==> src/rtl/spi_slave.sv <==
// spi_slave: SPI responder for the 8-bit, MSB-first link from our SPI master.
// SCK idles high; MOSI is captured on SCK rise and MISO is updated on SCK fall.
// All pins are oversampled on clk_in. Bursts are supported while CS stays low.
// Optional macro SPI_SLAVE_ABORT_FLAG_EN adds the abort / abort_bits outputs,
// which report a CS rise that cut a word short.
module spi_slave #(
    parameter int unsigned DATA_WIDTH  = 8,
    parameter int unsigned SYNC_STAGES = 2,
    parameter logic        MISO_IDLE   = 1'b1
) (
    input  logic                  clk_in,
    input  logic                  reset_in,
    input  logic                  SCK,
    input  logic                  CS,
    input  logic                  MOSI,
    output logic                  MISO,
    input  logic [DATA_WIDTH-1:0] data_in,
    output logic                  tx_req,
    output logic [DATA_WIDTH-1:0] data_out,
    output logic                  data_out_valid,
`ifdef SPI_SLAVE_ABORT_FLAG_EN
    output logic                  abort,
    output logic [3:0]            abort_bits,
`endif
    output logic                  busy
);

    localparam int unsigned    IDX_W   = (DATA_WIDTH > 1) ? $clog2(DATA_WIDTH) : 1;
    localparam logic [IDX_W-1:0] IDX_MSB = IDX_W'(DATA_WIDTH - 1);

    typedef enum logic {
        ST_IDLE,
        ST_ACTIVE
    } state_t;

    state_t                 state;
    logic [SYNC_STAGES-1:0] sck_pipe;
    logic [SYNC_STAGES-1:0] cs_pipe;
    logic [SYNC_STAGES-1:0] mosi_pipe;
    logic                   sck_hist;
    logic                   cs_hist;
    logic                   sck_sync;
    logic                   cs_sync;
    logic                   mosi_sync;
    logic                   sck_rise;
    logic                   sck_fall;
    logic                   cs_rise;
    logic                   cs_fall;
    logic [IDX_W-1:0]       idx;
    logic [DATA_WIDTH-1:0]  tx_shift;
    // Only the low W-1 received bits need storing; the last bit arrives
    // live from mosi_sync when the word completes.
    logic [DATA_WIDTH-2:0]  rx_shift;
    logic [DATA_WIDTH-1:0]  rx_word;

    // Synchronizer chains plus one history flop for SCK and CS edge detection
    always_ff @(posedge clk_in) begin
        if (reset_in) begin
            sck_pipe  <= '1;
            cs_pipe   <= '1;
            mosi_pipe <= '1;
            sck_hist  <= 1'b1;
            cs_hist   <= 1'b1;
        end else begin
            sck_pipe  <= {sck_pipe[SYNC_STAGES-2:0], SCK};
            cs_pipe   <= {cs_pipe[SYNC_STAGES-2:0], CS};
            mosi_pipe <= {mosi_pipe[SYNC_STAGES-2:0], MOSI};
            sck_hist  <= sck_sync;
            cs_hist   <= cs_sync;
        end
    end

    // Edge decode and the word formed by the bit arriving now
    always_comb begin
        sck_sync  = sck_pipe[SYNC_STAGES-1];
        cs_sync   = cs_pipe[SYNC_STAGES-1];
        mosi_sync = mosi_pipe[SYNC_STAGES-1];
        sck_rise  = sck_sync & ~sck_hist;
        sck_fall  = ~sck_sync & sck_hist;
        cs_rise   = cs_sync & ~cs_hist;
        cs_fall   = ~cs_sync & cs_hist;
        rx_word   = {rx_shift, mosi_sync};
    end

    // Transfer FSM; CS edges take priority over SCK edges in the same cycle
    always_ff @(posedge clk_in) begin
        if (reset_in) begin
            state          <= ST_IDLE;
            MISO           <= MISO_IDLE;
            data_out       <= '0;
            data_out_valid <= 1'b0;
            tx_req         <= 1'b0;
            busy           <= 1'b0;
            idx            <= IDX_MSB;
            rx_shift       <= '0;
            tx_shift       <= '0;
`ifdef SPI_SLAVE_ABORT_FLAG_EN
            abort          <= 1'b0;
            abort_bits     <= '0;
`endif
        end else begin
            data_out_valid <= 1'b0;
            tx_req         <= 1'b0;
`ifdef SPI_SLAVE_ABORT_FLAG_EN
            abort          <= 1'b0;
`endif
            case (state)
                ST_IDLE: begin
                    if (cs_fall) begin
                        state    <= ST_ACTIVE;
                        busy     <= 1'b1;
                        tx_shift <= data_in;
                        MISO     <= data_in[DATA_WIDTH-1];
                        idx      <= IDX_MSB;
                        rx_shift <= '0;
                        tx_req   <= 1'b1;
                    end
                end
                ST_ACTIVE: begin
                    if (cs_rise) begin
                        state <= ST_IDLE;
                        busy  <= 1'b0;
                        idx   <= IDX_MSB;
                        MISO  <= MISO_IDLE;
`ifdef SPI_SLAVE_ABORT_FLAG_EN
                        if (idx != IDX_MSB) begin
                            abort      <= 1'b1;
                            abort_bits <= 4'(IDX_MSB - idx);
                        end
`endif
                    end else if (sck_rise) begin
                        rx_shift <= rx_word[DATA_WIDTH-2:0];
                        if (idx == '0) begin
                            data_out       <= rx_word;
                            data_out_valid <= 1'b1;
                            tx_shift       <= data_in;
                            tx_req         <= 1'b1;
                            idx            <= IDX_MSB;
                        end else begin
                            idx <= idx - 1'b1;
                        end
                    end else if (sck_fall) begin
                        MISO <= tx_shift[idx];
                    end
                end
                default: state <= ST_IDLE;
            endcase
        end
    end

endmodule

==> config.mk <==
export PLATFORM = asap7
export DESIGN_NAME = spi_slave
export DESIGN_NICKNAME = d
export VERILOG_FILES = /design/src/rtl/spi_slave.sv
export SDC_FILE = /design/constraint.sdc
export NUM_CORES = 1
export LEC_CHECK = 0
export ABC_AREA = 1
export BUFFER_PORTS_ARGS = -buffer_cell BUFx2_ASAP7_75t_R
export CORE_MARGIN = 0.75
export CORE_UTILIZATION = 60
export CORNER = BC
export CTS_CLUSTER_DIAMETER = 5
export DETAILED_ROUTE_END_ITERATION = 7
export PLACE_DENSITY = 0.83
export REMOVE_ABC_BUFFERS = 1
export SYNTH_ARGS = -nofsm -noshare
export SYNTH_HDL_FRONTEND = slang
export SYNTH_SLANG_ARGS = --single-unit
==> constraint.sdc <==
# times in ps, capacitances in fF
create_clock -name clk_in -period 330 [get_ports clk_in]
set_input_delay 16.5 -clock clk_in [delete_from_list [all_inputs] [get_ports clk_in]]
set_output_delay 16.5 -clock clk_in [all_outputs]
set_load 10 [all_outputs]
# Yosys cells after proc, flatten, opt, wreduce, memory -nomap -nowiden
# Index checks and enable logic that the tools add are counted.
[word_totals]
reg_bits = 39
input_bits = 13
out_inout_bits = 12
word_cells = 73
[op_classes]
add_sub_neg = 1
n_lt_le_gt_ge = 1
n_eq_ne = 8
n_mux = 31
bitwise_logic = 10
reduce_logical = 8
[ops]
columns = ["op", "count"]
rows = [
  ["2-to-1 mux 8 bit", 4],
  ["2-to-1 mux 7 bit", 3],
  ["one-hot mux 8 bit (2 select lines)", 1],
  ["one-hot mux 7 bit (2 select lines)", 1],
  ["2-to-1 mux 1 bit", 12],
  ["2-to-1 mux 3 bit", 4],
  ["one-hot mux 1 bit (2 select lines)", 4],
  ["AND reduction 4 bit", 2],
  ["!= test 2 x 1 -> 1 bit (second input constant)", 3],
  ["!= test 3 x 1 -> 1 bit (second input constant)", 2],
  ["NOT 1 bit", 6],
  ["one-hot mux 3 bit (2 select lines)", 1],
  ["AND reduction 3 bit", 2],
  ["bitwise AND 1 bit", 4],
  ["< comparator 3 x 4 -> 1 bit (second input constant)", 1],
  ["!= test 2 bit (second input constant)", 2],
  ["AND reduction 2 bit", 2],
  ["binary-select mux 1 bit (select 3 bit)", 1],
  ["logical NOT 3 bit", 1],
  ["!= test 3 x 2 -> 1 bit (second input constant)", 1],
  ["subtractor 3 x 1 -> 3 bit (second input constant)", 1],
  ["OR reduction 2 bit", 1],
]

# Longest topological paths before layout
# Gate-level depths: netlist of run 1.
[logic_depth]
depth_word = 6
ltp_mapped = 8
mapped_depth_nobuf = 8

# Worst setup path before layout of run 1
# No wires, ideal clock.
[synth_timing]
path_type = "register -> register"
from = "reg cs_pipe[1]"
to = "reg data_out[6]"
setup_ps = 14.8
arrival_ps = 161.3
required_time_ps = 315.2
slack_ps = 153.9
stages_incl_launch_ff = 8
path_buffers = 1
synth_period_minus_slack_ps = 176.1
path_cell_list = "DFFHQNx1 -> INVx1 -> AOI21x1 -> NAND2x2 -> NOR2x1 -> BUFx6f -> OAI21x1 -> AOI21x1"
[synth_between]
elab_chain_cells = 3
[synth_rtl]
columns = ["item", "line", "text"]
rows = [
  ["start: declaration", "38", "logic [SYNC_STAGES-1:0] cs_pipe;"],
  ["start signal: assignment", "66", "cs_pipe <= {cs_pipe[SYNC_STAGES-2:0], CS};"],
  ["bitwise AND 1 bit", "80", "cs_rise = cs_sync & ~cs_hist;"],
  ["NOT 1 bit (no source line)", "n/a", ""],
  ["AND reduction 4 bit (no source line)", "n/a", ""],
  ["end signal: assignment", "134", "data_out <= rx_word;"],
  ["end: declaration", "19", "output logic [DATA_WIDTH-1:0] data_out,"],
]
# No other way between the ends.
# A chain may end at the register's enable or synchronous reset.

# Worst setup path after layout of run 1
[layout_timing]
from = "reg state"
to = "reg data_out[7]"
[layout_between]
elab_chain_cells = 1
[layout_rtl]
columns = ["item", "line", "text"]
rows = [
  ["start: declaration", "36", "state_t state;"],
  ["start signal: assignment", "88", "state <= ST_IDLE;"],
  ["start signal: assignment", "110", "state <= ST_ACTIVE;"],
  ["start signal: assignment", "121", "state <= ST_IDLE;"],
  ["AND reduction 4 bit (no source line)", "n/a", ""],
]
# No other way between the ends.

==> results of run 1 <==
worst min-delay path by stage:
stage                            start           end  slack [ps]
after global placement      cs_pipe[0]    cs_pipe[1]          31
final                               CS    cs_pipe[0]           2
after floorplan               reset_in          busy          11
after detailed placement  mosi_pipe[0]  mosi_pipe[1]          31
after global routing              MOSI  mosi_pipe[0]         0.1
after CTS                          SCK   sck_pipe[0]         0.2
cells in the mapped netlist:
cell type  number  share of area
AO21x1          1         0.0034
NAND2x2         1         0.0056
AND3x1          1         0.0034
INVx1          36          0.060
DFFHQNx1       39           0.44
OR2x2           3          0.010
INVx2           1         0.0022
INVx5           1         0.0039
BUFx6f          4          0.022
AOI211x1        1         0.0067
AOI21x1        13          0.058
NOR2x1         38           0.13
NAND2x1        11          0.037
OA21x2          8          0.031
OR3x2           1         0.0039
OAI21x1        37           0.17
AND2x2          3          0.010
BUFx2           4          0.011
area by class of cell:
cell class	count	area, um2	area share
multi-input combinational	118	12.1	0.400
sequential	39	11.4	0.378
timing repair buffer	38	2.84	0.0944
inverter	38	1.74	0.0576
tap	48	1.40	0.0465
clock buffer	7	0.714	0.0237
what timing repair did:
item	in CTS	in global routing
endpoints found under the hold margin	16	1
endpoints found under the setup margin	0	0
hold buffers	12	1
setup buffers	0	0
state kept, by name, summed over array words and instances, names as in the netlist:
| name | count |
|---|---|
| cs_pipe | 2 |
| cs_hist | 1 |
| sck_hist | 1 |
| state | 1 |
| tx_req | 1 |
| data_out_valid | 1 |
| MISO | 1 |
| sck_pipe | 2 |
| idx | 3 |
| data_out | 8 |
| tx_shift | 8 |
| mosi_pipe | 2 |
| rx_shift | 7 |
| busy | 1 |
worst max-delay path, cell delays in order (launching register included):
cell	delay, ps
DFFHQNx1	66
AOI21x1	30
NAND2x2	13
NOR2x1	57
OAI21x1	17
AOI21x1	13
logic make-up (layout without fill, tap and decap cells):
family,after synthesis,in the layout
buffers and inverters,46,83
AOI/OAI and AO/OA,60,60
DFF,39,39
and+or+nand+nor,58,58
power by group through the flow:
stage          clock [mW]  sequential [mW]  combinational, mW
2_1_floorplan           0            0.199             0.0325
3_3_place_gp            0            0.199             0.0393
3_5_place_dp            0            0.199             0.0400
4_1_cts             0.105            0.192             0.0432
5_1_grt             0.110            0.193             0.0455
6_report            0.104            0.192             0.0432
layer usage:
layer,part of all wire,wire (um),up-vias
M3,0.52,187,41
M1,-,-,698
M2,0.38,136,827
M7,0,0,-
M6,0,0,0
M5,0.039,14,0
M4,0.064,23,17
metrics by stage:
stage / utilization / worst slack, ps / cells / cell area, um2
4_1_cts: 0.710 / 117 / 287 / 30.0
3_5_place_dp: 0.672 / 117 / 268 / 28.5
6_report: 0.711 / 117 / 288 / 30.1
3_3_place_gp: 0.672 / 122 / 268 / 28.5
2_1_floorplan: - / 129 / 195 / 25.2
5_1_grt: 0.711 / 107 / 288 / 30.1
==> results.txt, run 1 <==
Pwr per Cell Area = 11300 nW/um2
total grt overflow = 0
RSZ-0062 raised after global routing = false
M4 GRT Util = 0.0321
Crit. Startpoint = state
fin crit period = 213 ps
Mapped Area = 26.0 um2
final hold slack = 2.08 ps
flop-to-flop setup slack = 117 ps
Hold Crit Depth = 3
Rows = 24
WL/cell = 1.25 um
vias in the first global route = 1586
M2 GRT Util = 0.149
global routing's busiest layer = M3
Worst-Skew Late Latency = 38 ps
Worst Max-Slew Pin Slew = 125 ps
Max-Cap Viols = 0
I/O Pins = 25
vias per cell = 5.50
post-synthesis compound-gate area fraction = 0.265
WL final = 361 um
xor and xnor fraction of the mapped netlist area = 0
# DRC = 0
logic gate share of total power = 0.127
sequential power share = 0.566
Layout Area Growth over Synthesis = 15.7%
Die Width = 8.09 um
register area share after synthesis = 0.437
largest net degree at the start of global routing = 19
Routed Antenna Nets = 0
total track usage = 0.0763
Pins Over Slew Limit = 0
dpl hpwl = 283 um
n_diodes = 0
Avg Cell Area, Syn = 0.128 um2
Worst setup SP type = flip-flop
P_leak = 17.5 nW
peak supply drop = 2670 uV
Final Hold Viols = 0
GP Congestion = 0.501
filler cell count = 207
clk buf depth = 2
htree depth = 2
worst setup path endpoint = data_out[7]
Initial DRC Count = 7
Die H = 8.09 um
adder-cell share of the synthesized area = 0
Worst Path Required = 355 ps
Sink Count = 39
internal power = 0.250 mW
Setup Skew = 3.25 ps
Simple-Gate Fraction of Synth Area = 0.198
Slew headroom = 0.609
IO Port Bufs = 24
sw frac = 0.263
switching pwr = 0.0893 mW
Tcrit/Tclk final = 0.646
most common cell after layout, fill and taps aside = BUFx2
total power = 0.340 mW
share of cells above drive strength 1 = 0.263
Root Buffer = BUFx2
RR Startpoint = state
largest family of logic cells by synthesized area = compound AO/OA/AOI/OAI gates
M3 Track Usage GR = 0.159
Crit Path Max Fanout = 17
nets@finish = 253
DRT Pass-1 Iters = 2
synth warn = 1
Initial Util = 0.615
path depth of the worst reg2reg path = 5
status = finished clean
post_cts resized = 0
arrival time of the worst setup path = 239 ps
# setup viols final = 0
total CTS buffers = 5
setup TNS = 0 ps
RR Endpoint = data_out[7]
post-synthesis cell count = 203
CTS tree = built
count of unique library cells instantiated by Yosys = 18
most frequent cells in the layout = BUFx2, DFFHQNx1, NOR2x1, OAI21x1, INVx1
first-pass GRT wire length = 640 um
Hold Path Class = in -> reg
Reg clk slew, reported paths = 25 ps
Die ar. = 65.4 um2
Core ar. = 42.3 um2
Clk pwr share = 0.307
Crit. End Element = flip-flop
critical setup path kind = reg -> reg
Via Count = 1583
max frequency = 4.69 GHz
synthesized flop and latch total = 39
Power figures use the tool's default switching activity.
==> run 2: changes to the inputs <==
ABC_AREA = 0   (was 1)
CORE_UTILIZATION = 51   (was 60)
PLACE_DENSITY = 0.76   (was 0.83)
clock period = 190 ps   (was 330 ps; I/O delays follow)
==> run 2 against run 1 <==
  * Worst hold slack about the same
  * Register-to-register slack worse by 110 ps
  * Core utilization down 8.3 points
  * Final cell count down 0.35%
  * Die area up 9.4%
  * Highest routed layer unchanged
  * Clock-buffer cell count down 1
  * Sequential power up 67%
  * Area after synthesis down 5.1%
==> results.txt, run 2 <==
internal power = 0.393 mW (was 0.250 mW)
Worst-Skew Late Latency = 39 ps (was 38 ps)
# setup viols final = 0 (unchanged)
Pwr per Cell Area = 18100 nW/um2 (was 11300 nW/um2)
Die H = 8.46 um (was 8.09 um)
most frequent cells in the layout = BUFx2, DFFHQNx1, INVx1, NAND2x1, OA211x2 (was BUFx2, DFFHQNx1, NOR2x1, OAI21x1, INVx1)
Core ar. = 46.7 um2 (was 42.3 um2)
FFs w/ async S/R, synth = 0 (unchanged)
P_leak = 18.6 nW (was 17.5 nW)
DP Area = 27.8 um2 (was 28.5 um2)
Crit Path Max Fanout = 25 (was 17)
post-synthesis cell count = 193 (was 203)
Sink Count = 39 (unchanged)
Setup Skew = 3.18 ps (was 3.25 ps)
Initial Util = 0.529 (was 0.615)
max frequency = 5.59 GHz (was 4.69 GHz)
Final Hold Viols = 0 (unchanged)
first-pass GRT wire length = 635 um (was 640 um)
synthesized flop and latch total = 39 (unchanged)
GP Congestion = 0.525 (was 0.501)
most common library cells after synthesis = DFFHQNx1, INVx1, NAND2x1 (was DFFHQNx1, NOR2x1, OAI21x1)
Pins Over Slew Limit = 0 (unchanged)
Die Width = 8.46 um (was 8.09 um)
arrival time of the worst setup path = 217 ps (was 239 ps)
clk buf depth = 2 (unchanged)
Via Count = 1627 (was 1583)
RSZ-0062 raised after global routing = false (unchanged)
Root Buffer = BUFx2 (unchanged)
vias per cell = 5.67 (was 5.50)
peak supply drop = 3650 uV (was 2670 uV)
IO Port Bufs = 24 (unchanged)
most common cell after layout, fill and taps aside = BUFx2 (unchanged)
Slew headroom = 0.738 (was 0.609)
delay-heaviest family, CP = compound AO/OA/AOI/OAI gates (was simple AND/OR/NAND/NOR gates)
Worst setup SP type = flip-flop (unchanged)
fin worst setup slack = 11.2 ps (was 117 ps)
total CTS buffers = 5 (unchanged)
Initial DRC Count = 42 (was 7)
WL/cell = 1.25 um (about the same)
synth warn = 1 (unchanged)
sequential power share = 0.604 (was 0.566)
biggest regs = data_out: 8 flops, tx_shift: 8 flops, rx_shift: 7 flops (unchanged)
CTS tree = built (unchanged)
DP Worst Slack = 6.78 ps (was 117 ps)
setup TNS = 0 ps (unchanged)
crit-path max cell delay = 47 ps (was 66 ps)
WL final = 358 um (was 361 um)
total grt overflow = 0 (unchanged)
ys flop type = DFFHQNx1 (unchanged)
Clk pwr share = 0.287 (was 0.307)
nets@finish = 249 (was 253)
dpl hpwl = 254 um (was 283 um)
DRT Pass-1 Iters = 3 (was 2)
Crit. End Element = flip-flop (unchanged)
Die ar. = 71.6 um2 (was 65.4 um2)
post_cts resized = 0 (unchanged)
Layout Area Growth over Synthesis = 18.7% (was 15.7%)
Max-Cap Viols = 0 (unchanged)
ranking of synthesized cells by area = DFFHQNx1, NAND2x1, OA211x2, INVx1, AO21x1 (was DFFHQNx1, OAI21x1, NOR2x1, INVx1, AOI21x1)
status = finished clean (unchanged)
switching pwr = 0.138 mW (was 0.0893 mW)
Rows = 25 (was 24)
share of cells above drive strength 1 = 0.388 (was 0.263)
Tcrit/Tclk final = 0.941 (was 0.646)
vias in the first global route = 1529 (was 1586)
Worst Max-Slew Pin Slew = 83.9 ps (was 125 ps)
Worst Path Required = 229 ps (was 355 ps)
Yosys top cell area share = 0.460 (was 0.437)
CP max-delay cell = DFFHQNx1 (unchanged)
total track usage = 0.0719 (was 0.0763)
register area share after synthesis = 0.460 (was 0.437)
I/O Pins = 25 (unchanged)
Routed Antenna Nets = 0 (unchanged)
filler cell count = 260 (was 207)
Mapped Area = 24.7 um2 (was 26.0 um2)
Worst Path Buf+Inv = 2 (was 0)
critical setup path kind = reg -> reg (unchanged)
Hold Path Class = in -> reg (unchanged)
n_diodes = 0 (unchanged)
total power = 0.530 mW (was 0.340 mW)
Avg Cell Area, Syn = 0.128 um2 (about the same)
dominant cell by count in the synthesized netlist = DFFHQNx1 (unchanged)
fin crit period = 179 ps (was 213 ps)
Reg clk slew, reported paths = 26 ps (was 25 ps)
# DRC = 0 (unchanged)
final hold slack = 2.06 ps (was 2.08 ps)
fin area = 29.3 um2 (was 30.1 um2)
count of unique library cells instantiated by Yosys = 24 (was 18)
logic gate share of total power = 0.109 (was 0.127)
sw frac = 0.259 (was 0.263)
largest net degree at the start of global routing = 26 (was 19)
htree depth = 2 (unchanged)
Yosys top cell by area = DFFHQNx1 (unchanged)
worst path cell trace = INVx3, AO21x2, OR4x1, BUFx6f, AO21x1, OA211x2 (was AOI21x1, NAND2x2, NOR2x1, OAI21x1, AOI21x1)
## run 2: power groups by stage
stage	registers, mW	logic, mW	clock network, mW
3_3_place_gp	0.333	0.0521	0
4_1_cts	0.320	0.0569	0.156
5_1_grt	0.321	0.0612	0.164
6_report	0.320	0.0580	0.152
3_5_place_dp	0.333	0.0524	0
2_1_floorplan	0.334	0.0346	0
## run 2: cell families (layout without fill, tap and decap cells)
| logic type | Yosys count | after routing | synth area share |
|---|---|---|---|
| AOI/OAI and AO/OA | 53 | 53 | 0.237 |
| buffers and inverters | 47 | 91 | 0.108 |
| and+or+nand+nor | 53 | 53 | 0.189 |
| DFF | 39 | 39 | 0.460 |
| adders and majority gates | 1 | 1 | 0.00531 |
## run 2: worst paths after layout
check,startpoint,end,slack (ps),cells past startpoint
setup / recovery,cs_pipe[1],tx_shift[2],11,6
hold / removal,data_in[1],tx_shift[1],2,3
setup reg to reg,cs_pipe[1],tx_shift[2],11,6
hold reg to reg,sck_pipe[0],sck_pipe[1],30,1
## run 2: layer usage
| metal | routed length (um) | vias up | part of all wire | global-route usage |
|---|---|---|---|---|
| M3 | 164 | 64 | 0.46 | 0.123 |
| M4 | 29 | 18 | 0.081 | 0.0288 |
| M2 | 151 | 835 | 0.42 | 0.172 |
| M5 | 12 | 0 | 0.034 | 0.0310 |
| M7 | 0 | - | 0 | 0 |
| M6 | 0 | 0 | 0 | 0 |
| M1 | - | 710 | - | - |
## run 2: worst min-delay path: stages
cell and delay [ps]:
BUFx2 11, AO21x1 12, OA211x2 23
## run 2: final cells by class
cell class / instances / area, um2 / area share
clock buffer: 6 / 0.437 / 0.0149
clock inverter: 2 / 0.146 / 0.00498
inverter: 36 / 1.60 / 0.0547
multi-input combinational: 107 / 10.7 / 0.364
sequential: 39 / 11.4 / 0.388
tap: 50 / 1.46 / 0.0498
timing repair buffer: 47 / 3.63 / 0.124
## run 2: metrics by stage
| step | util | cells |
|---|---|---|
| 2_1_floorplan | - | 182 |
| 3_3_place_gp | 0.595 | 266 |
| 3_5_place_dp | 0.595 | 266 |
| 4_1_cts | 0.623 | 284 |
| 5_1_grt | 0.628 | 287 |
| 6_report | 0.628 | 287 |
## run 2: what timing repair did
action / CTS / global route
hold endpoints to repair: 12 / 3
setup buffers: 0 / 0
hold buffers: 10 / 3
